[src/rtl/reg_dbg_pkg.sv]
// Shared types and default widths for the register-file debug port.
package reg_dbg_pkg;

  localparam int unsigned DBG_REG_W    = 5;
  localparam int unsigned DBG_DATA_W   = 64;
  localparam int unsigned DBG_NUM_REGS = 32;

  typedef enum logic [1:0] {OP_READ, OP_WRITE, OP_DUMP, OP_ILL} dbg_op_t;

  typedef enum logic [1:0] {S_IDLE, S_WR, S_RD, S_RESP} dbg_state_t;

endpackage

[src/rtl/reg_debug_port.sv]
// Debug initiator for the integer register file: READ/WRITE/DUMP commands,
// register contents returned on a valid/ready response stream.
module reg_debug_port
  import reg_dbg_pkg::*;
#(
  parameter int unsigned REG_W    = DBG_REG_W,
  parameter int unsigned DATA_W   = DBG_DATA_W,
  parameter int unsigned NUM_REGS = DBG_NUM_REGS
) (
  input  logic              clk,
  input  logic              rst,
  input  logic              cmd_valid,
  output logic              cmd_ready,
  input  logic [1:0]        cmd_op,
  input  logic [REG_W-1:0]  cmd_addr,
  input  logic [DATA_W-1:0] cmd_wdata,
  output logic              rsp_valid,
  input  logic              rsp_ready,
  output logic [REG_W-1:0]  rsp_addr,
  output logic [DATA_W-1:0] rsp_data,
  output logic              cmd_err,
  output logic              busy,
  output logic [REG_W-1:0]  rf_raddr,
  input  logic [DATA_W-1:0] rf_rdata,
  output logic [REG_W-1:0]  rf_waddr,
  output logic              rf_we,
  output logic [DATA_W-1:0] rf_wdata
);

  localparam logic [REG_W-1:0] LAST_REG = REG_W'(NUM_REGS - 1);

  dbg_state_t        state_q, state_d;
  dbg_op_t           op_q, op_d;
  logic [REG_W-1:0]  addr_q, addr_d;
  logic [REG_W-1:0]  cnt_q, cnt_d;
  logic              cmd_ready_d, cmd_err_d, busy_d, rsp_valid_d, rf_we_d;
  logic [REG_W-1:0]  rsp_addr_d, rf_raddr_d, rf_waddr_d;
  logic [DATA_W-1:0] rsp_data_d, rf_wdata_d;

  // Next state and next values of every registered output.
  always_comb begin
    state_d    = state_q;
    op_d       = op_q;
    addr_d     = addr_q;
    cnt_d      = cnt_q;
    cmd_err_d  = 1'b0;
    rf_we_d    = 1'b0;
    rsp_addr_d = rsp_addr;
    rsp_data_d = rsp_data;
    rf_raddr_d = rf_raddr;
    rf_waddr_d = rf_waddr;
    rf_wdata_d = rf_wdata;

    case (state_q)
      S_IDLE: begin
        if (cmd_valid && cmd_ready) begin
          op_d   = dbg_op_t'(cmd_op);
          addr_d = cmd_addr;
          cnt_d  = '0;
          case (dbg_op_t'(cmd_op))
            OP_READ: begin
              rf_raddr_d = cmd_addr;
              state_d    = S_RD;
            end
            OP_WRITE: begin
              rf_waddr_d = cmd_addr;
              rf_wdata_d = cmd_wdata;
              rf_we_d    = 1'b1;
              state_d    = S_WR;
            end
            OP_DUMP: begin
              rf_raddr_d = '0;
              state_d    = S_RD;
            end
            default: cmd_err_d = 1'b1;
          endcase
        end
      end
      S_WR: begin
        // Read back the register just written.
        rf_raddr_d = addr_q;
        state_d    = S_RD;
      end
      S_RD: begin
        rsp_addr_d = rf_raddr;
        rsp_data_d = rf_rdata;
        state_d    = S_RESP;
      end
      S_RESP: begin
        if (rsp_ready) begin
          if (op_q == OP_DUMP && cnt_q != LAST_REG) begin
            cnt_d      = cnt_q + REG_W'(1);
            rf_raddr_d = cnt_q + REG_W'(1);
            state_d    = S_RD;
          end else begin
            state_d = S_IDLE;
          end
        end
      end
      default: state_d = S_IDLE;
    endcase

    cmd_ready_d = (state_d == S_IDLE);
    busy_d      = (state_d != S_IDLE);
    rsp_valid_d = (state_d == S_RESP);
  end

  always_ff @(posedge clk) begin
    if (rst) begin
      state_q   <= S_IDLE;
      op_q      <= OP_READ;
      addr_q    <= '0;
      cnt_q     <= '0;
      cmd_ready <= 1'b0;
      cmd_err   <= 1'b0;
      busy      <= 1'b0;
      rsp_valid <= 1'b0;
      rsp_addr  <= '0;
      rsp_data  <= '0;
      rf_raddr  <= '0;
      rf_waddr  <= '0;
      rf_we     <= 1'b0;
      rf_wdata  <= '0;
    end else begin
      state_q   <= state_d;
      op_q      <= op_d;
      addr_q    <= addr_d;
      cnt_q     <= cnt_d;
      cmd_ready <= cmd_ready_d;
      cmd_err   <= cmd_err_d;
      busy      <= busy_d;
      rsp_valid <= rsp_valid_d;
      rsp_addr  <= rsp_addr_d;
      rsp_data  <= rsp_data_d;
      rf_raddr  <= rf_raddr_d;
      rf_waddr  <= rf_waddr_d;
      rf_we     <= rf_we_d;
      rf_wdata  <= rf_wdata_d;
    end
  end

endmodule
[config.mk]
export PLATFORM = ihp-sg13g2
export DESIGN_NAME = reg_debug_port
export DESIGN_NICKNAME = d
export VERILOG_FILES = /design/src/rtl/reg_dbg_pkg.sv /design/src/rtl/reg_debug_port.sv
export SDC_FILE = /design/constraint.sdc
export NUM_CORES = 1
export LEC_CHECK = 0
export BUFFER_PORTS_ARGS = -buffer_cell sg13g2_buf_2
export CORE_MARGIN = 17
export CORE_UTILIZATION = 45
export DETAILED_ROUTE_END_ITERATION = 12
export PLACE_DENSITY = 0.74
export SYNTH_ARGS = -nofsm -noshare
export SYNTH_HDL_FRONTEND = slang
export SYNTH_SLANG_ARGS = --single-unit
[constraint.sdc]
create_clock -name clk -period 1.76 [get_ports clk]
set_input_delay 0.264 -clock clk [delete_from_list [all_inputs] [get_ports clk]]
set_output_delay 0.264 -clock clk [all_outputs]
set_load 0.05 [all_outputs]
[ihp-sg13g2_excerpts/config.mk]
# Excerpt of ihp-sg13g2/config.mk
# A value set with ?= is a default, which the design's own settings replace.
export DONT_USE_CELLS += \
sg13g2_lgcp_1 \
sg13g2_sighold \
sg13g2_slgcp_1 \
sg13g2_dfrbp_2
export CORE_MARGIN ?= 17.5
export PLACE_DENSITY ?= 0.65
export MIN_ROUTING_LAYER    ?= Metal2
export MAX_ROUTING_LAYER    ?= Metal5
[ihp-sg13g2_excerpts/tech.lef]
# Excerpt of ihp-sg13g2/lef/sg13g2_tech.lef
LAYER Metal2
  TYPE ROUTING ;
  DIRECTION VERTICAL ;
  PITCH 0.48 ;
  WIDTH 0.20 ;
END Metal2
LAYER Metal3
  TYPE ROUTING ;
  DIRECTION HORIZONTAL ;
  PITCH 0.42 ;
  WIDTH 0.20 ;
END Metal3
LAYER Metal4
  TYPE ROUTING ;
  DIRECTION VERTICAL ;
  PITCH 0.48 ;
  WIDTH 0.20 ;
END Metal4
LAYER Metal5
  TYPE ROUTING ;
  DIRECTION HORIZONTAL ;
  PITCH 0.42 ;
  WIDTH 0.20 ;
END Metal5
# Excerpt of ihp-sg13g2/lef/sg13g2_stdcell.lef
SITE CoreSite
  CLASS CORE ;
  SIZE 0.48 BY 3.78 ;
END CoreSite
[ihp-sg13g2_excerpts/setRC.tcl]
# Excerpt of ihp-sg13g2/setRC.tcl
# Resistance in kohm and capacitance in pF, per um of wire. Final timing uses extracted values instead.
set_layer_rc -layer Metal2 -resistance 2.53519E-03 -capacitance 1.69121E-04
set_layer_rc -layer Metal3 -resistance 1.54329E-03 -capacitance 1.82832E-04
set_layer_rc -layer Metal4 -resistance 6.31424E-04 -capacitance 1.66454E-04
set_layer_rc -layer Metal5 -resistance 6.84051E-04 -capacitance 8.57431E-05
set_wire_rc -signal -resistance 2.07259E-03 -capacitance 1.73072E-04
set_wire_rc -clock -resistance 2.48603E-03 -capacitance 1.44812E-04
[ihp-sg13g2_excerpts/cells.lib]
/* Excerpt of the cell library that the flow read, with its values unchanged. It holds, for a
   selection of cell families, the type with the most instances after synthesis of run 1. It also
   covers part of the worst setup path after synthesis of run 1. Some of that path's arcs have their
   delay table, with only the index points near the path's slews and loads. Of an arc's conditions,
   only those that set its delay on the path are kept. Other cells, attributes and tables are
   omitted. */
/* ihp-sg13g2/lib/sg13g2_stdcell_typ_1p20V_25C.lib */
library (sg13g2_stdcell_typ_1p20V_25C) {
  delay_model : table_lookup;
  capacitive_load_unit (1,pf);
  leakage_power_unit : "1pW";
  time_unit : "1ns";
  voltage_unit : "1V";
  nom_temperature : 25;
  nom_voltage : 1.2;
  operating_conditions (sg13g2_stdcell_typ_1p20V_25C) {
    process : 1;
    temperature : 25;
    voltage : 1.2;
  }
  lu_table_template (TIMING_DELAY_7x7ds1) {
    variable_1 : input_net_transition;
    variable_2 : total_output_net_capacitance;
  }
  cell (sg13g2_a21o_1) {
    area : 12.7008;
    pin (X) {
      direction : "output";
      function : "((A1*A2)+B1)";
      timing () {
        related_pin : "B1";
        timing_sense : positive_unate;
        timing_type : combinational;
        when : "(A1 * !A2)";
        cell_rise (TIMING_DELAY_7x7ds1) {
          index_1 ("0.0186, 0.0966, 0.174");
          index_2 ("0.001, 0.0234, 0.039");
          values ( \
            "0.0528939, 0.119182, 0.162454", \
            "0.0869486, 0.154797, 0.198204", \
            "0.1082, 0.178382, 0.221807" \
          );
        }
      }
    }
    pin (A1) {
      direction : "input";
      capacitance : 0.00271758;
    }
    pin (A2) {
      direction : "input";
      capacitance : 0.00280734;
    }
    pin (B1) {
      direction : "input";
      capacitance : 0.00263163;
    }
  }
  cell (sg13g2_a21oi_1) {
    area : 9.072;
    cell_leakage_power : 114.477;
    pin (Y) {
      direction : "output";
      function : "!((A1*A2)+B1)";
    }
    pin (A1) {
      direction : "input";
      capacitance : 0.00301392;
    }
    pin (A2) {
      direction : "input";
      capacitance : 0.00304949;
    }
    pin (B1) {
      direction : "input";
      capacitance : 0.00287829;
    }
  }
  cell (sg13g2_and2_1) {
    area : 9.072;
    cell_leakage_power : 137.61;
    pin (X) {
      direction : "output";
      function : "(A*B)";
      timing () {
        related_pin : "B";
        timing_sense : positive_unate;
        timing_type : combinational;
        cell_rise (TIMING_DELAY_7x7ds1) {
          index_1 ("0.0186, 0.0966");
          index_2 ("0.001, 0.0234");
          values ( \
            "0.0708644, 0.139707", \
            "0.101782, 0.171414" \
          );
        }
      }
    }
    pin (A) {
      direction : "input";
      capacitance : 0.00254256;
    }
    pin (B) {
      direction : "input";
      capacitance : 0.00253612;
    }
  }
  cell (sg13g2_buf_1) {
    area : 7.2576;
    cell_leakage_power : 110.317;
    pin (X) {
      direction : "output";
      function : "A";
    }
    pin (A) {
      direction : "input";
      capacitance : 0.00226339;
    }
  }
  cell (sg13g2_buf_8) {
    area : 23.5872;
    pin (X) {
      direction : "output";
      function : "A";
      timing () {
        related_pin : "A";
        timing_sense : positive_unate;
        timing_type : combinational;
        cell_rise (TIMING_DELAY_7x7ds1) {
          index_1 ("0.0966, 0.174");
          index_2 ("0.001, 0.1872");
          values ( \
            "0.0936785, 0.167695", \
            "0.118276, 0.194256" \
          );
        }
      }
    }
    pin (A) {
      direction : "input";
      capacitance : 0.00856578;
    }
  }
  cell (sg13g2_dfrbpq_1) {
    area : 48.9888;
    cell_leakage_power : 510.516;
    pin (Q) {
      direction : "output";
      function : "IQ";
      timing () {
        related_pin : "CLK";
        timing_sense : non_unate;
        timing_type : rising_edge;
        cell_rise (TIMING_DELAY_7x7ds1) {
          index_1 ("0.0186, 0.0966");
          index_2 ("0.039, 0.0648");
          values ( \
            "0.264872, 0.336742", \
            "0.303134, 0.374646" \
          );
        }
      }
    }
    pin (CLK) {
      direction : "input";
      capacitance : 0.00276968;
    }
    pin (D) {
      direction : "input";
      capacitance : 0.00141962;
    }
    pin (RESET_B) {
      direction : "input";
      capacitance : 0.00508666;
    }
    ff (IQ,IQN) {
      clear : "RESET_B'";
      clocked_on : "CLK";
      next_state : "D";
    }
  }
  cell (sg13g2_nand2_1) {
    area : 7.2576;
    cell_leakage_power : 81.2456;
    pin (Y) {
      direction : "output";
      function : "!(A*B)";
    }
    pin (A) {
      direction : "input";
      capacitance : 0.00288593;
    }
    pin (B) {
      direction : "input";
      capacitance : 0.00297812;
    }
  }
  cell (sg13g2_nand4_1) {
    area : 10.8864;
    pin (Y) {
      direction : "output";
      function : "!(A*B*C*D)";
      timing () {
        related_pin : "C";
        timing_sense : negative_unate;
        timing_type : combinational;
        cell_fall (TIMING_DELAY_7x7ds1) {
          index_1 ("0.0966, 0.174, 0.3294, 0.6408");
          index_2 ("0.001, 0.0234");
          values ( \
            "0.10484, 0.287102", \
            "0.122763, 0.31317", \
            "0.149237, 0.359991", \
            "0.184844, 0.43981" \
          );
        }
      }
    }
    pin (A) {
      direction : "input";
      capacitance : 0.00287103;
    }
    pin (B) {
      direction : "input";
      capacitance : 0.00301034;
    }
    pin (C) {
      direction : "input";
      capacitance : 0.00302907;
    }
    pin (D) {
      direction : "input";
      capacitance : 0.00299934;
    }
  }
  cell (sg13g2_nor3_2) {
    area : 16.3296;
    pin (Y) {
      direction : "output";
      function : "!(A+B+C)";
      timing () {
        related_pin : "C";
        timing_sense : negative_unate;
        timing_type : combinational;
        cell_rise (TIMING_DELAY_7x7ds1) {
          index_1 ("0.0966, 0.174, 0.3294");
          index_2 ("0.001, 0.0468, 0.078");
          values ( \
            "0.0695274, 0.282839, 0.420789", \
            "0.0837911, 0.313448, 0.451341", \
            "0.103388, 0.372808, 0.514885" \
          );
        }
      }
    }
    pin (A) {
      direction : "input";
      capacitance : 0.00575969;
    }
    pin (B) {
      direction : "input";
      capacitance : 0.0057518;
    }
    pin (C) {
      direction : "input";
      capacitance : 0.00557185;
    }
  }
}
After elaboration in Yosys (flattened, before gate mapping)
Cells that the tools add are included.
Widths: inputs -> output; s select.
- $add $sub $neg: 1
- $mul: 0
- div/mod/pow operators: 0
- $lt $le $gt $ge: 0
- eq/ne operators: 12
- shift-type cells: 0
- muxes and demuxes: 14
- bitwise logic cells: 2
- reduce and logical (&&, ||, !) cells: 15
- operators with widths (operator ; number):
    $mux 5 ; 4
    $pmux 5 s2 ; 2
    $pmux 5 s3 ; 1
    $eq 2x2->1 const B ; 5
    $pmux 2 s4 ; 1
    $logic_not 2->1 ; 3
    $mux 2 ; 3
    $ne 2x2->1 const B ; 3
    $reduce_or 3->1 ; 2
    $add 5x1->5 const B ; 1
    $ne 5x5->1 const B ; 1
    $reduce_and 5->1 ; 1
    $eq 2x1->1 const B ; 2
    $pmux 2 s2 ; 1
    $reduce_and 4->1 ; 1
    $reduce_bool 2->1 ; 2
    $ne 3x1->1 const B ; 1
    $reduce_and 3->1 ; 1
    $reduce_bool 3->1 ; 1
    $logic_and 1x1->1 ; 2
    $mux 1 ; 2
    $not 1->1 ; 2
    $reduce_and 2->1 ; 1
    $reduce_or 2->1 ; 1
- register bits: 162
- bits in latches: 0
- bits in writable memories: 0
- bits in read-only memories: 0
- input bits: 139
- output and inout port bits: 148
- word-level logic and storage cells: 58
- memories kept: 0

Depth between registers and ports, before layout
Gate-level depths: netlist of run 1.
- depth in word-level cells: 6
- mapped depth: 8
- mapped depth without buffers: 5

Worst setup path after synthesis of run 1
Ideal clock, no wire load.
- kind: register to register
- start: register cmd_ready
- end: register rf_waddr[4]
- setup time: 118 ps
- data arrival time: 1053 ps
- data required time: 1642 ps
- path slack: 589 ps
- cell stages (with the launch flop): 7
- buffers on the path: 2
- period minus slack after synthesis: 1171 ps
- cells stage by stage: dfrbpq_1 -> nand4_1 -> nor3_2 -> buf_8 -> buf_16 -> and2_1 -> a21o_1
- longest elaborated chain between the ends: 2
- RTL lines (element ; line ; text):
    start: declaration ; reg_debug_port.sv:13 ; output logic cmd_ready,
    start signal: assignment ; reg_debug_port.sv:129 ; cmd_ready <= cmd_ready_d;
    $logic_and 1x1->1 ; reg_debug_port.sv:56 ; if (cmd_valid && cmd_ready) begin
    $reduce_and 3->1 (no line) ; - ;
    end signal: assignment ; reg_debug_port.sv:136 ; rf_waddr <= rf_waddr_d;
    end: declaration ; reg_debug_port.sv:25 ; output logic [REG_W-1:0] rf_waddr,
No other way between the ends.
A chain may end at the register's enable or synchronous reset.

Final worst setup path of run 1
- start: register state_q[1]
- end: register rsp_data[34]
- longest elaborated chain between the ends: 1
- RTL lines (element ; line ; text):
    start: declaration ; reg_debug_port.sv:32 ; dbg_state_t state_q, state_d;
    start signal: assignment ; reg_debug_port.sv:125 ; state_q <= state_d;
    $eq 2x2->1 ; reg_debug_port.sv:54 ; case (state_q)
    end signal: assignment ; reg_debug_port.sv:134 ; rsp_data <= rsp_data_d;
    end: declaration ; reg_debug_port.sv:20 ; output logic [DATA_W-1:0] rsp_data,
No other way between the ends.

Cells and area after synthesis of run 1, for the excerpt's cell types
- cells by type (cell ; number ; total area (um2)):
    dfrbpq_1 ; 162 ; 7936.2
    nand2_1 ; 159 ; 1154.0
    a21oi_1 ; 87 ; 789.3
    and2_1 ; 74 ; 671.3
    a21o_1 ; 70 ; 889.1
    buf_1 ; 25 ; 181.4
    buf_8 ; 2 ; 47.2
    nor3_2 ; 1 ; 16.3
    nand4_1 ; 1 ; 10.9
    types not in the excerpt (23) ; 87 ; 1141.2
    all cells ; 668 ; 12836.8

Worst setup path after synthesis of run 1, arc by arc
Ideal clock, no wire load.
- kind: register to register
- launch clock arrival: 0.0000 ns
- arcs (cell ; arc ; edge in and out ; input transition (ns) ; fanout ; load capacitance (pF) ; arc delay (ns) ; output arrival (ns)):
    dfrbpq_1 ; CLK -> Q ; rise -> rise ; 0.0000 ; 3 ; 0.0562 ; 0.3038 ; 0.3038
    nand4_1 ; C -> Y ; rise -> fall ; 0.2347 ; 4 ; 0.0141 ; 0.2492 ; 0.5530
    nor3_2 ; C -> Y ; fall -> rise ; 0.2015 ; 1 ; 0.0087 ; 0.1271 ; 0.6801
    buf_8 ; A -> X ; rise -> rise ; 0.1160 ; 8 ; 0.1236 ; 0.1489 ; 0.8290
    buf_16 ; A -> X ; rise -> rise ; 0.0759 ; 10 ; 0.0259 ; 0.0886 ; 0.9177
    and2_1 ; B -> X ; rise -> rise ; 0.0231 ; 1 ; 0.0027 ; 0.0779 ; 0.9955
    a21o_1 ; B1 -> X ; rise -> rise ; 0.0254 ; 1 ; 0.0014 ; 0.0571 ; 1.0526
- data arrival time: 1.0526 ns
- data required time: 1.6417 ns
- path slack: 0.5891 ns

==> flow_results.org, run 1 <==
** Route
- In this run the remaining antenna-violating nets after routing total 0.
- In this run, the number of DRC markers left after iteration 0 of detailed routing was 214.
- Detailed-route via count :: around 5800
- Final Routed Wirelength :: about 28 mm
- In the routed design, unresolved DRC markers number 0.
- After detailed routing, the average wire length per cell comes to ~24 um.
- Pre-Repair DR Iteration Count :: 4
- Dividing the detail-routed via count by the number of cells gives between 4 and 5.

** CTS
- No sink is reached through more buffers than the 3 on the longest clock path.
- TritonCTS Buffers :: 49
- Clock-pin slew was measured on the worst setup and hold paths at 0.03 ns.
- In this run the clock root is driven by a sg13g2_buf_8.
- Deepest level of the CTS H-tree :: 5
- Post-CTS setup-driven buffer insertion count :: 0
- Hold_buf cts :: 0
- Post-cts sizing count :: 0
- TritonCTS built the clock tree.
- Number of sinks driven by the clock tree :: roughly 160
- At the later pin of the worst-skew pair, clock insertion delay measures around 0.37 ns.

** Global route
- Global-route wire length before repair :: 43.6 mm
- Number of antenna violations at the first check in global routing :: 0
- Largest net degree at the start of global routing :: 17
- Gr usage total :: a little under a tenth
- After global routing the overflow that remains totals 0.
- Number of global-route vias before repair :: around 6400

** Setup path
- Together, buffers and inverters on the worst path number 4.
- For this run, the slowest stage of the critical path takes about 0.29 ns.
- The signal on the critical path passes through buf_1 > nor2b_1 > buf_1 > buf_1 > buf_1 > nand2_1 > a21oi_1.
- Required time reported for the critical path endpoint :: 2.00 ns
- Type of element capturing the critical path :: flip-flop
- By startpoint and endpoint, the worst setup path is classified as flip-flop to flip-flop.
- Max stage delay cell, worst path :: sg13g2_nor2b_1
- The kind of cell with the highest combined delay along the critical path is buffers and inverters.
- Worst path most repeated cell :: sg13g2_buf_1
- STA classifies the critical path startpoint as a flip-flop.
- For the worst setup path, the data arrival time is 1.70 ns.
- Of all nets on the critical path, the largest fanout is 8.

** Timing
- Final setup margin :: approximately 0.3 ns
- Pins over their fanout limit :: 1
- Number of failing hold endpoints at the final stage :: 0
- Hold is met by between 0.06 and 0.07 ns.
- Setup violations remaining at the end of the flow were counted as 0.
- Static timing analysis puts the maximum clock frequency at around 700 MHz.
- The clock arrives with 0.00379 ns of skew.
- Slew HR :: a little under nine tenths
- Of the available clock period, the critical path in the final layout requires a little over four fifths.
- The final number of max-transition violations was 0.
- The routed design could run at a clock period as short as around 1.5 ns.
- In the final timing run, aggregate negative setup slack is 0 ns.
- Worst-margin pin slew :: around 0.35 ns
- Setup repair after global routing missed its margin :: no

** Power and ir drop
- Switching Share :: a little under a fifth
- Proportion of power drawn by the clock network :: 38.7%
- Cell internal power was estimated by the tool at about 8 mW.
- LEAKAGE :: 756 nW
- Switch Pwr :: around 1.8 mW
- Seq pwr share :: roughly 53%
- Power comes to 10.0 mW.
- Across the VDD grid, the largest voltage drop is between 15 and 20 mV.
- Dividing total power by cell area gives a power density of between 500 and 600 nW/um^2.
- Combinational cells account for under 10% of the total power.

** Logic synthesis
- Counting every instance in the synthesized netlist gives between 600 and 700.
- Summing the sequential cell areas from Yosys gives between 60% and 70% of the chip area.
- Number of unique standard cell types used by synthesis :: 32
- Number of register bits inferred by synthesis :: approximately 160
- Mean instance size in the synthesized netlist :: roughly 19 um^2
- Yosys warns :: 1
- Syn Std Cell Area :: between 10000 and 15000 um^2

** Min path
- Min-delay worst type :: input port to flip-flop

** Layout
- Fillers :: between 1000 and 1500
- The post-route netlist has 28.6% of its cells at a drive strength greater than 1.
- The finished layout holds 1186 standard cells, fillers aside.
- Compared with the post-synthesis result, the final layout area differs by 39.4%.
- The finished cells cover roughly 18000 um^2.
- Fin nets :: ~1300
- Diode count :: 0
- Final design utilization :: 63.8%

** Die
- Top-level I/O count :: ~290
- Standard cell core area :: approximately 28000 um^2
- Area enclosed by the die boundary :: between 40000 and 50000 um^2
- The die is roughly 200 um tall.
- Number of core rows :: 44
- Measured along the x axis, the die boundary spans a little over 200 um.
- Tap insertion was completed with 0 tapcells.
- Initial standard-cell utilization of the core :: between 40% and 50%

** Flow run
- Max-cap violations in this run came to 0.

** Run status
- The final reports fail on fanout limit.
- The flow ran to the end, but the final reports show violations.

** Placement
- In this run the cell area measured after placement is around 16000 um^2.
- Including well taps, the total number of placed cells is around 1100.
- HPWL after detailed placement :: 23.3 mm
- OpenSTA, run right after detailed placement, puts the worst setup slack at 0.285 ns.
- Input and output buffers added on the ports amount to approximately 290.
- Weighted congestion reported at the end of routability-driven placement :: ~0.59
-- synthesized netlist by cell type --
cell	count	share of area, %
sg13g2_a21o_1	70	6.9
sg13g2_or2_1	2	0.14
sg13g2_buf_16	7	2.5
sg13g2_nor2b_1	6	0.42
sg13g2_and2_1	74	5.2
sg13g2_buf_2	9	0.64
sg13g2_or4_1	2	0.23
sg13g2_a221oi_1	5	0.57
sg13g2_and4_1	1	0.11
sg13g2_inv_1	4	0.17
sg13g2_nand3b_1	1	0.099
sg13g2_a21oi_1	87	6.1
sg13g2_nand2_1	159	9.0
sg13g2_a22oi_1	1	0.085
sg13g2_mux2_1	1	0.14
sg13g2_buf_4	8	0.90
sg13g2_xor2_1	2	0.23
sg13g2_nor2_1	9	0.51
sg13g2_buf_8	2	0.37
sg13g2_nand3_1	2	0.14
sg13g2_nand2_2	1	0.085
sg13g2_dfrbpq_1	162	62
sg13g2_nor3_1	9	0.64
sg13g2_xnor2_1	2	0.23
sg13g2_buf_1	25	1.4
sg13g2_nor3_2	1	0.13
sg13g2_nand2b_1	5	0.35
sg13g2_and3_1	1	0.099
sg13g2_nor2_2	1	0.085
sg13g2_tiehi	1	0.057
sg13g2_o21ai_1	7	0.49
sg13g2_nand4_1	1	0.085
-- logic make-up (layout without fill, tap and decap cells) --
| family | count (synthesis) | in the layout | synth area share [%] |
|---|---|---|---|
| AOI/OAI and AO/OA | 170 | 170 | 14.2 |
| and+or+nand+nor | 275 | 275 | 17.3 |
| other | 1 | 162 | 0.0565 |
| xor gates and xnor gates | 4 | 4 | 0.452 |
| buffers and inverters | 55 | 412 | 5.96 |
| DFF | 162 | 162 | 61.8 |
| muxes | 1 | 1 | 0.141 |
-- placed cells by master, fill, tap and decap left out --
| cell type | count |
|---|---|
| sg13g2_nor3_1 | 9 |
| sg13g2_dfrbpq_1 | 162 |
| sg13g2_a221oi_1 | 5 |
| sg13g2_nand2_2 | 1 |
| sg13g2_tiehi | 162 |
| sg13g2_nand3_1 | 2 |
| sg13g2_a21o_1 | 70 |
| sg13g2_inv_1 | 6 |
| sg13g2_nand2b_1 | 5 |
| sg13g2_nand3b_1 | 1 |
| sg13g2_and3_1 | 1 |
| sg13g2_a21oi_1 | 87 |
| sg13g2_or4_1 | 2 |
| sg13g2_and4_1 | 1 |
| sg13g2_a22oi_1 | 1 |
| sg13g2_buf_16 | 16 |
| sg13g2_nor3_2 | 1 |
| sg13g2_mux2_1 | 1 |
| sg13g2_buf_8 | 33 |
| sg13g2_and2_1 | 74 |
| sg13g2_nor2b_1 | 6 |
| sg13g2_o21ai_1 | 7 |
| sg13g2_xnor2_1 | 2 |
| sg13g2_or2_1 | 2 |
| sg13g2_nand2_1 | 159 |
| sg13g2_buf_1 | 70 |
| sg13g2_buf_2 | 287 |
| sg13g2_xor2_1 | 2 |
| sg13g2_nor2_1 | 9 |
| sg13g2_nor2_2 | 1 |
| sg13g2_nand4_1 | 1 |
-- final cells by class --
type	instances	area, um^2	area share [%]
Tie cell	162	1180	6.57
Timing Repair Buffer	357	3110	17.4
Sequential cell	162	7940	44.4
Inverter	4	21.8	0.122
Clock inverter	2	10.9	0.0609
Multi-Input combinational cell	450	4130	23.1
Clock buffer	49	1500	8.41
-- path summary, 6_finish.rpt --
check | from | endpoint | slack [ns] | depth (start not counted)
worst min register to register | rsp_data[11] | rsp_data[11] | 0.29 | 2
worst min-delay path | rf_rdata[10] | rsp_data[10] | 0.07 | 3
worst max register to register | state_q[1] | rsp_data[34] | 0.29 | 7
worst max-delay path | state_q[1] | rsp_data[34] | 0.29 | 7
-- state kept, by name (all words and copies together), names as in the netlist --
register / count
rf_wdata: 64
rsp_data: 64
addr_q: 5
cnt_q: 5
rf_raddr: 5
rf_waddr: 5
rsp_addr: 5
op_q: 2
state_q: 2
busy: 1
cmd_err: 1
cmd_ready: 1
rf_we: 1
rsp_valid: 1
-- tightest hold or removal path, delay by kind of cell --
family / cells / cell delay [ns]
buffers and inverters: 1 / 0.06
AO/OA/AOI/OAI: 1 / 0.05
AND/OR/NAND/NOR: 1 / 0.03
-- routing by layer --
layer | track usage (%) | share of wire [%] | wire length [um] | up-vias
Metal4 | 0.108 | 1.1 | 324 | 2
Metal1 | - | - | - | 3217
Metal2 | 21.6 | 51 | 14400 | 2543
Metal3 | 15.8 | 48 | 13700 | 62
Metal5 | 0 | 0.049 | 14 | -
-- power by group through the flow --
stage | logic, mW | registers, mW | clock network (mW)
final | 0.861 | 5.27 | 3.87
after global routing | 0.937 | 5.28 | 4.08
after CTS | 0.862 | 5.27 | 3.93
after detailed placement | 0.859 | 5.31 | 0
after global placement | 0.852 | 5.30 | 0
after floorplan | 0.309 | 5.54 | 0
(Power assumes the default switching activity.)
==> run 2: changes to the inputs <==
--- a/config.mk
+++ b/config.mk
@@ -5,11 +5,12 @@
 export SDC_FILE = /design/constraint.sdc
 export NUM_CORES = 1
 export LEC_CHECK = 0
+export ABC_AREA = 1
 export BUFFER_PORTS_ARGS = -buffer_cell sg13g2_buf_2
 export CORE_MARGIN = 17
 export CORE_UTILIZATION = 45
 export DETAILED_ROUTE_END_ITERATION = 12
-export PLACE_DENSITY = 0.74
+export PLACE_DENSITY = 0.77
 export SYNTH_ARGS = -nofsm -noshare
 export SYNTH_HDL_FRONTEND = slang
 export SYNTH_SLANG_ARGS = --single-unit
==> constraint.sdc (replaced) <==
create_clock -name clk -period 1.18 [get_ports clk]
set_input_delay 0.177 -clock clk [delete_from_list [all_inputs] [get_ports clk]]
set_output_delay 0.177 -clock clk [all_outputs]
set_load 0.05 [all_outputs]
==> run 2 against run 1 <==
Effect of this change:
- total power is 65% higher
- final area up 17%
- sequential power grew 57%
- global-route usage grew 2.2 points
- the flow still finishes with violations (fanout limit)
- largest cell class unchanged
==> flow_results.org, run 2 <==
** Run status
- The flow ran to the end, but the final reports show violations.
- Failing checks :: fanout limit

** Placement
- Detailed placement ended at an HPWL of between 20 and 25 mm.
- Routability-driven placement finished with a final weighted congestion of a little under 0.6.
- Dpl cells :: 1222
- Buffers placed on the I/O ports in this run total around 290.
- Prior to clock tree synthesis, the placed netlist has a worst setup slack of -0.0136 ns.

** Die
- Standard cell core area :: 28300 um^2
- The floorplan step defined a die boundary enclosing 41800 um^2.
- Number of well taps :: 0
- Overall die width :: between 200 and 250 um
- Initial standard-cell utilization of the core :: 46.2%
- Die Y :: 204 um
- Number of core rows :: 44
- Top-level I/O count :: 287

** Timing
- Setup violators final :: 0
- Time the worst path needs with I/O delays and setup :: around 1.2 ns
- The number of endpoints with negative hold slack in the final report came to 0.
- Final period util :: ~99%
- Worst-margin pin slew :: about 0.23 ns
- Across all hold checks on the routed design, the worst slack comes to 0.0301 ns.
- Pins over their fanout limit :: 1
- On the final layout, the worst clock skew is 0.00659 ns.
- Final setup margin :: 0.0108 ns
- In this run the tightest slew margin relative to its limit is 90.6%.
- Setup repair after global routing could not meet its margin everywhere.
- Final Slew Violations :: 0
- For this run, the top clock speed supported by timing is 855 MHz.

** Power and ir drop
- The analysis attributes to net switching a power of ~3.5 mW.
- Per report_power, the clock group accounts for a little over a third of the total.
- Seq pwr share :: around 50%
- Internal power comes to roughly 13 mW.
- Part of the power in combinational logic :: around 15%
- In this run the static leakage power is a little under 700 nW.
- Power per unit of standard cell area :: 790 nW/um^2
- IR analysis of the VDD net gives a maximum drop of 9.56 mV.
- Net switching is 21.1% of the power.
- The design draws between 15 and 20 mW.

** Setup path
- Required time reported for the critical path endpoint :: ~1.4 ns
- The largest single stage delay on the critical path is roughly 0.2 ns.
- Type of element capturing the critical path :: flip-flop
- The critical path goes through inv_8 > nand2_2 > nor2_2 > inv_8 > nor3_2 > inv_2 > nor2_2 > buf_8 > buf_8 > nand2_2 > o21ai_1.
- Startpoint type of the worst setup path :: flip-flop
- Gate family responsible for the most delay along the worst path :: simple AND/OR/NAND/NOR gates
- Worst Setup Path Type :: flip-flop to flip-flop
- In this run the register-to-register setup slack is between 0.01 and 0.015 ns.
- Number of buffer and inverter instances along the worst setup path :: 5
- Max stage delay cell, worst path :: sg13g2_dfrbpq_2
- Arrival @ worst endpoint :: ~1.4 ns
- Of all nets on the critical path, the largest fanout is 8.

** Route
- Post-detailed-route count of antenna-violating nets :: 0
- The final route contains 7290 vias.
- Drc violations :: 0
- Initial DRC count :: a little over 400
- Final Routed Wirelength :: about 36 mm
- Wire length per cell :: between 20 and 30 um
- The first detailed-routing pass took 4 iterations.
- Mean number of vias per cell :: 5.15

** Logic synthesis
- Most area-hungry cell type in the Yosys netlist :: sg13g2_dfrbpq_1
- Yosys warns :: 1
- Synth top area share :: 60.7%
- By count the netlist is led by 162 x sg13g2_dfrbpq_1, 152 x sg13g2_inv_1, 148 x sg13g2_o21ai_1.
- The synthesized design contains 162 register bits.
- Dividing the synthesized area by the synthesized cell count gives about 18 um^2.
- The cell count after synthesis came out at 737.
- Number of unique standard cell types used by synthesis :: 24
- Proportion of synthesized chip area in sequential cells :: between 60 and 70%
- The mapped netlist covers around 13000 um^2.
- The most used flip-flop cell after synthesis is sg13g2_dfrbpq_1.
- Top cells by area, synth :: sg13g2_dfrbpq_1 61%, sg13g2_o21ai_1 10%, sg13g2_inv_1 6.3%, sg13g2_nand2_2 6.1%, sg13g2_a21oi_1 5.6%
- sg13g2_dfrbpq_1 is the most common cell in the netlist.

** Flow run
- Max-cap violations in this run came to 0.

** Min path
- Min-delay worst type :: input port to flip-flop

** CTS
- CTS Root Cell :: sg13g2_buf_8
- Deepest level of the CTS H-tree :: 5
- Counting the buffers created by CTS gives 49.
- CTS tree :: done
- In this run the deepest clock path goes through 3 buffers.
- Number of sinks driven by the clock tree :: approximately 160
- Clock latency on the worst-skew pair, taken at its later pin, is 0.37 ns.
- Clock transition time at the flip-flop clock pins of the worst setup and hold paths :: about 0.020 ns

** Layout
- Fraction of final layout cells sized beyond drive strength 1 :: about 33%
- The repair_antennas step left the layout with diodes totalling 0.
- Layout area overhead :: 60.1%
- Area occupied by multi-input gates :: 3470 um^2
- Area taken by flip-flops and latches :: slightly below 8000 um^2
- Fillers :: ~1100
- After the last flow step, the layout net total stands at roughly 1600.
- Commonest non-fill, non-tap cells in the layout :: 300 x sg13g2_buf_2, 162 x sg13g2_tiehi, 159 x sg13g2_dfrbpq_1
- The finished layout holds 1415 standard cells, fillers aside.
- Biggest regs :: rf_wdata x64, rsp_data x64
- The library cell used most frequently in the layout, excluding fill and tap cells, is sg13g2_buf_2.

** Global route
- Global-route wire length before repair :: between 50 and 60 mm
- Metal3 capacity usage during global routing :: 15.6%
- Metal4 track utilization from global routing :: around 1.3%
- Across every metal layer, demand over resource in global routing totals 11.4%.
- Number of antenna violations at the first check in global routing :: 0
- Number of global-route vias before repair :: between 7000 and 8000
- Entering global routing, the biggest net connects 17 pins.
- Leftover overflow at the end of global routing :: 0
- Metal2 is the most crowded layer.
- Global routing used a little under a third of the available Metal2 tracks.
-- run 2: changes by cell type after synthesis, moves of 4 or more --
cell             delta
sg13g2_buf_8        +8
sg13g2_nor2_1      +12
sg13g2_and2_1      -74
sg13g2_a221oi_1     -5
sg13g2_nor3_1       +4
sg13g2_buf_4        -8
sg13g2_nand2_2     +72
sg13g2_o21ai_1    +141
sg13g2_a21oi_1      -7
sg13g2_inv_2        +4
sg13g2_buf_1        -9
sg13g2_nand2_1    -142
sg13g2_inv_1      +148
sg13g2_a21o_1      -70
-- run 2: final timing paths --
| kind | from | to | depth (start not counted) |
|---|---|---|---|
| hold reg to reg | rf_waddr[4] | rf_waddr[4] | 2 |
| hold / removal | cmd_op[1] | cmd_err | 3 |
| setup reg to reg | state_q[1] | rf_wdata[9] | 11 |
| setup / recovery | state_q[1] | rf_wdata[9] | 11 |
-- run 2: worst min-delay path, cell delays in order --
cell	delay (ns)
sg13g2_buf_2	0.08
sg13g2_nand2_1	0.06
sg13g2_nor3_1	0.04
-- run 2: logic make-up after synthesis --
logic type | share of synthesized area (%)
buffers and inverters | 12.7
flip-flops | 60.7
AO/OA/AOI/OAI | 16.2
other | 0.0555
AND/OR/NAND/NOR | 10.4
-- run 2: routing by layer --
| layer | vias up | routed length, um |
|---|---|---|
| Metal3 | 300 | 13600 |
| Metal2 | 3342 | 20500 |
| Metal4 | 0 | 2460 |
| Metal1 | 3648 | - |
| Metal5 | - | 0 |
-- run 2: power by group through the flow --
stage / Combinational, mW / Clock, mW / Sequential (mW)
after detailed placement: 2.04 / 0 / 8.31
after global routing: 2.57 / 6.14 / 8.29
after global placement: 2.01 / 0 / 8.29
after CTS: 2.33 / 5.88 / 8.25
after floorplan: 0.630 / 0 / 8.93
final: 2.41 / 5.85 / 8.26
-- run 2: repair_timing --
item                                    4_1_cts  5_1_grt
gates resized for setup                       7       15
pin swaps                                     0        2
hold buffers                                133        0
hold endpoints to repair                    136        0
endpoints found under the setup margin       29       74
setup buffers                                 0        8
-- run 2: layout make-up --
cell class                 count  share of cell area, %
sequential                   162                   38.0
timing repair buffer         507                   28.2
multi-input combinational    373                   16.6
clock buffer                  50                   7.22
tie                          162                   5.62
inverter                     159                   4.32
clock inverter                 2                 0.0520
-- run 2: metrics by stage --
| step | utilization, % | instance area [um^2] | TNS (ns) |
|---|---|---|---|
| floorplan | - | 14200 | 0 |
| global placement | 60.1 | 17000 | 0 |
| detailed placement | 60.1 | 17000 | -0.0576 |
| CTS | 73.2 | 20700 | 0 |
| global route | 74.0 | 20900 | -1.58 |
| finish | 74.0 | 20900 | 0 |
==> run 3: changes to the inputs <==
--- a/config.mk
+++ b/config.mk
@@ -6,7 +6,7 @@
 export NUM_CORES = 1
 export LEC_CHECK = 0
 export ABC_AREA = 1
-export BUFFER_PORTS_ARGS = -buffer_cell sg13g2_buf_2
+export BUFFER_PORTS_ARGS = -buffer_cell sg13g2_buf_4
 export CORE_MARGIN = 17
 export CORE_UTILIZATION = 45
 export DETAILED_ROUTE_END_ITERATION = 12
==> run 3 against run 2 <==
Effect of this change:
- the flow finishes with violations (fanout limit, setup timing)
- clock power increased by 2%
- final area increased by 8.3%
- clock-buffer cell count unchanged
==> flow_results.org, run 3 (same netlist as run 2, synthesis figures left out) <==
** Die
- Overall die width :: 204 um
- Standard cell core area :: 28300 um^2
- The die covers roughly 42000 um^2.
- The initial utilization of the core area, before any placement, comes to 46.2%.
- Number of core rows :: 44
- Die Y :: 204 um
- The flow inserted 0 tap cells.
- Pin placement for this block handled approximately 290 I/O pins.

** Global route
- Global-route wire length before repair :: around 58 mm
- Summed over all layers, the global routing overflow is 0.
- Gr usage total :: about 12%
- Number of global-route vias before repair :: 7525
- Entering global routing, the biggest net connects 17 pins.
- The number of antenna violations at the first check in global routing is 0.

** CTS
- CTS tree :: done
- At the later pin of the worst-skew pair, clock insertion delay measures roughly 0.37 ns.
- CTS saw roughly 160 sinks.
- Buffers inserted during clock tree synthesis total 49.
- Counting along the longest clock path gives a buffer depth of 3.
- Deepest level of the CTS H-tree :: 5
- CTS Root Cell :: sg13g2_buf_8
- Clock transition time at the flip-flop clock pins of the worst setup and hold paths :: around 0.030 ns

** Setup path
- The number of buffers and inverters on the critical path is 5.
- STA classifies the critical path startpoint as a flip-flop.
- Critical path's largest stage delay :: approximately 0.20 ns
- Required time reported for the critical path endpoint :: about 1.4 ns
- Gate family responsible for the most delay along the worst path :: simple AND/OR/NAND/NOR gates
- The worst setup path is captured at a flip-flop.
- Walking the worst path, the cells encountered are inv_8 > nand2_2 > nor2_2 > inv_8 > nor3_2 > inv_2 > nor2_2 > buf_8 > buf_2 > nand2_2 > o21ai_1.
- The setup path with the least slack is of type flip-flop to flip-flop.
- Along the worst path, the maximum fanout reaches 8.
- Max stage delay cell, worst path :: sg13g2_dfrbpq_2
- At the worst endpoint, the arrival time is between 1 and 1.5 ns.

** Power and ir drop
- The share of total power dissipated in sequential elements is around 50%.
- Part of the power in combinational logic :: 16.1%
- Worst VDD drop :: 69.6 mV
- Power per unit of standard cell area :: around 750 nW/um^2
- Net switching is a little over a fifth of the power.
- Proportion of power drawn by the clock network :: 35.1%
- Total internal power :: around 13 mW
- LEAKAGE :: just over 600 nW
- The analysis attributes to net switching a power of around 3.7 mW.
- Total power after layout :: between 15 and 20 mW

** Placement
- HPWL after detailed placement :: 25.1 mm
- Buffers added on ports :: between 200 and 300
- Weighted congestion reported at the end of routability-driven placement :: between 0.6 and 0.7
- Dpl cells :: around 1200
- Placed cell areas :: between 15000 and 20000 um^2

** Flow run
- MaxCap Viol Count :: 0

** Layout
- Cell area after layout :: about 23000 um^2
- Most common cell after layout, fill and taps aside :: sg13g2_buf_4
- After the last flow step, the layout net total stands at 1566.
- Final design utilization :: roughly four fifths
- Fraction of final layout cells sized beyond drive strength 1 :: about a third
- Diode count :: 0
- Layout area overhead :: 73.3%
- Biggest regs :: rf_wdata x64, rsp_data x64
- Non-filler instance count after layout :: between 1000 and 1500
- Commonest non-fill, non-tap cells in the layout :: 292 x sg13g2_buf_4, 162 x sg13g2_tiehi, 160 x sg13g2_dfrbpq_1

** Route
- For this block, the via count after detailed routing is 7508.
- Post-detailed-route count of antenna-violating nets :: 0
- Drc violations :: 0
- Final Routed Wirelength :: approximately 40 mm
- Pre-Repair DR Iteration Count :: 5
- After detailed routing, the number of vias per cell comes to 5.26.
- Wire length per cell :: ~28 um
- In this run, the number of DRC markers left after iteration 0 of detailed routing was 535.

** Run status
- The flow ran to the end, but the final reports show violations.
- Failing checks :: fanout limit, setup timing

** Timing
- Fmax :: 837 MHz
- Setup violators final :: 6
- In this run the tightest slew margin relative to its limit is 87.2%.
- The number of endpoints with negative hold slack in the final report came to 0.
- Worst-margin pin slew :: 0.322 ns
- In the finished design, the share of the clock period the worst path needs comes to 101%.
- For the finished layout, the period the worst path requires is around 1.2 ns.
- In the post-route analysis, the smallest setup slack over all paths is -0.0144 ns.
- Final Slew Violations :: 0
- Setup repair after global routing missed its margin :: yes
- For the final routed database, the setup TNS stands at -0.0648 ns.
- The number of max-fanout violations in the final report came to 1.
- Across the routed clock network, the largest skew measured is roughly 0.011 ns.

** Min path
- The min-delay analysis places its worst path in the category input port to flip-flop.
run 3: cell types whose count changed in the layout (fill, tap and decap cells not counted), sizes merged:
cell	before	now
dlygate4sd3	133	135
buf	424	435
run 3: metrics by stage:
stage / hold slack (ns) / setup WS (ns)
final: 0.0547 / -0.0144
after floorplan: 0.270 / 0.0732
after global placement: 0.289 / -0.00301
after CTS: 0.0253 / -0.0262
after global routing: 0.0326 / -0.116
after detailed placement: 0.292 / -0.0428
run 3: repair_timing:
action | in CTS | in global routing
setup endpoints to repair | 57 | 115
hold endpoints to repair | 142 | 0
gates resized for setup | 11 | 31
cloned | 0 | 0
pin swaps | 2 | 6
setup buffers | 5 | 11
hold buffers | 135 | 0
run 3: worst paths after layout:
path | startpoint | endpoint | slack (ns) | depth (start not counted)
max | state_q[1] | rf_wdata[19] | -0.01 | 11
min | cmd_op[0] | cmd_err | 0.05 | 3
max reg2reg | state_q[1] | rf_wdata[19] | -0.01 | 11
min reg2reg | rf_wdata[61] | rf_wdata[61] | 0.30 | 2
run 3: final cells by class:
| type | instances | area (um^2) |
|---|---|---|
| flip-flops and latches | 162 | 7940 |
| repair buffers | 520 | 7600 |
| fillers | 970 | 5610 |
| multi-input cells | 373 | 3500 |
| clock buffers | 50 | 1510 |
| tie cells | 162 | 1180 |
| inverters | 159 | 904 |
| clock inverters | 2 | 10.9 |
run 3: power groups by stage:
stage          registers (mW)  logic [mW]  clock network (mW)
3_5_place_dp             8.32        2.29                   0
4_1_cts                  8.26        2.60                5.89
2_1_floorplan            8.93       0.630                   0
6_report                 8.28        2.73                5.95
3_3_place_gp             8.30        2.26                   0
5_1_grt                  8.30        2.89                6.23
run 3: worst min-delay path, stage by stage:
cell           delay, ns
sg13g2_buf_4        0.06
sg13g2_inv_1        0.08
sg13g2_nor3_1       0.07
run 3: metal layers:
| layer | up-vias | global-route usage [%] | wire [um] |
|---|---|---|---|
| Metal3 | 293 | 16.7 | 14800 |
| Metal5 | - | 0 | 45 |
| Metal1 | 3683 | - | - |
| Metal2 | 3526 | 34.0 | 23000 |
| Metal4 | 6 | 0.808 | 2160 |
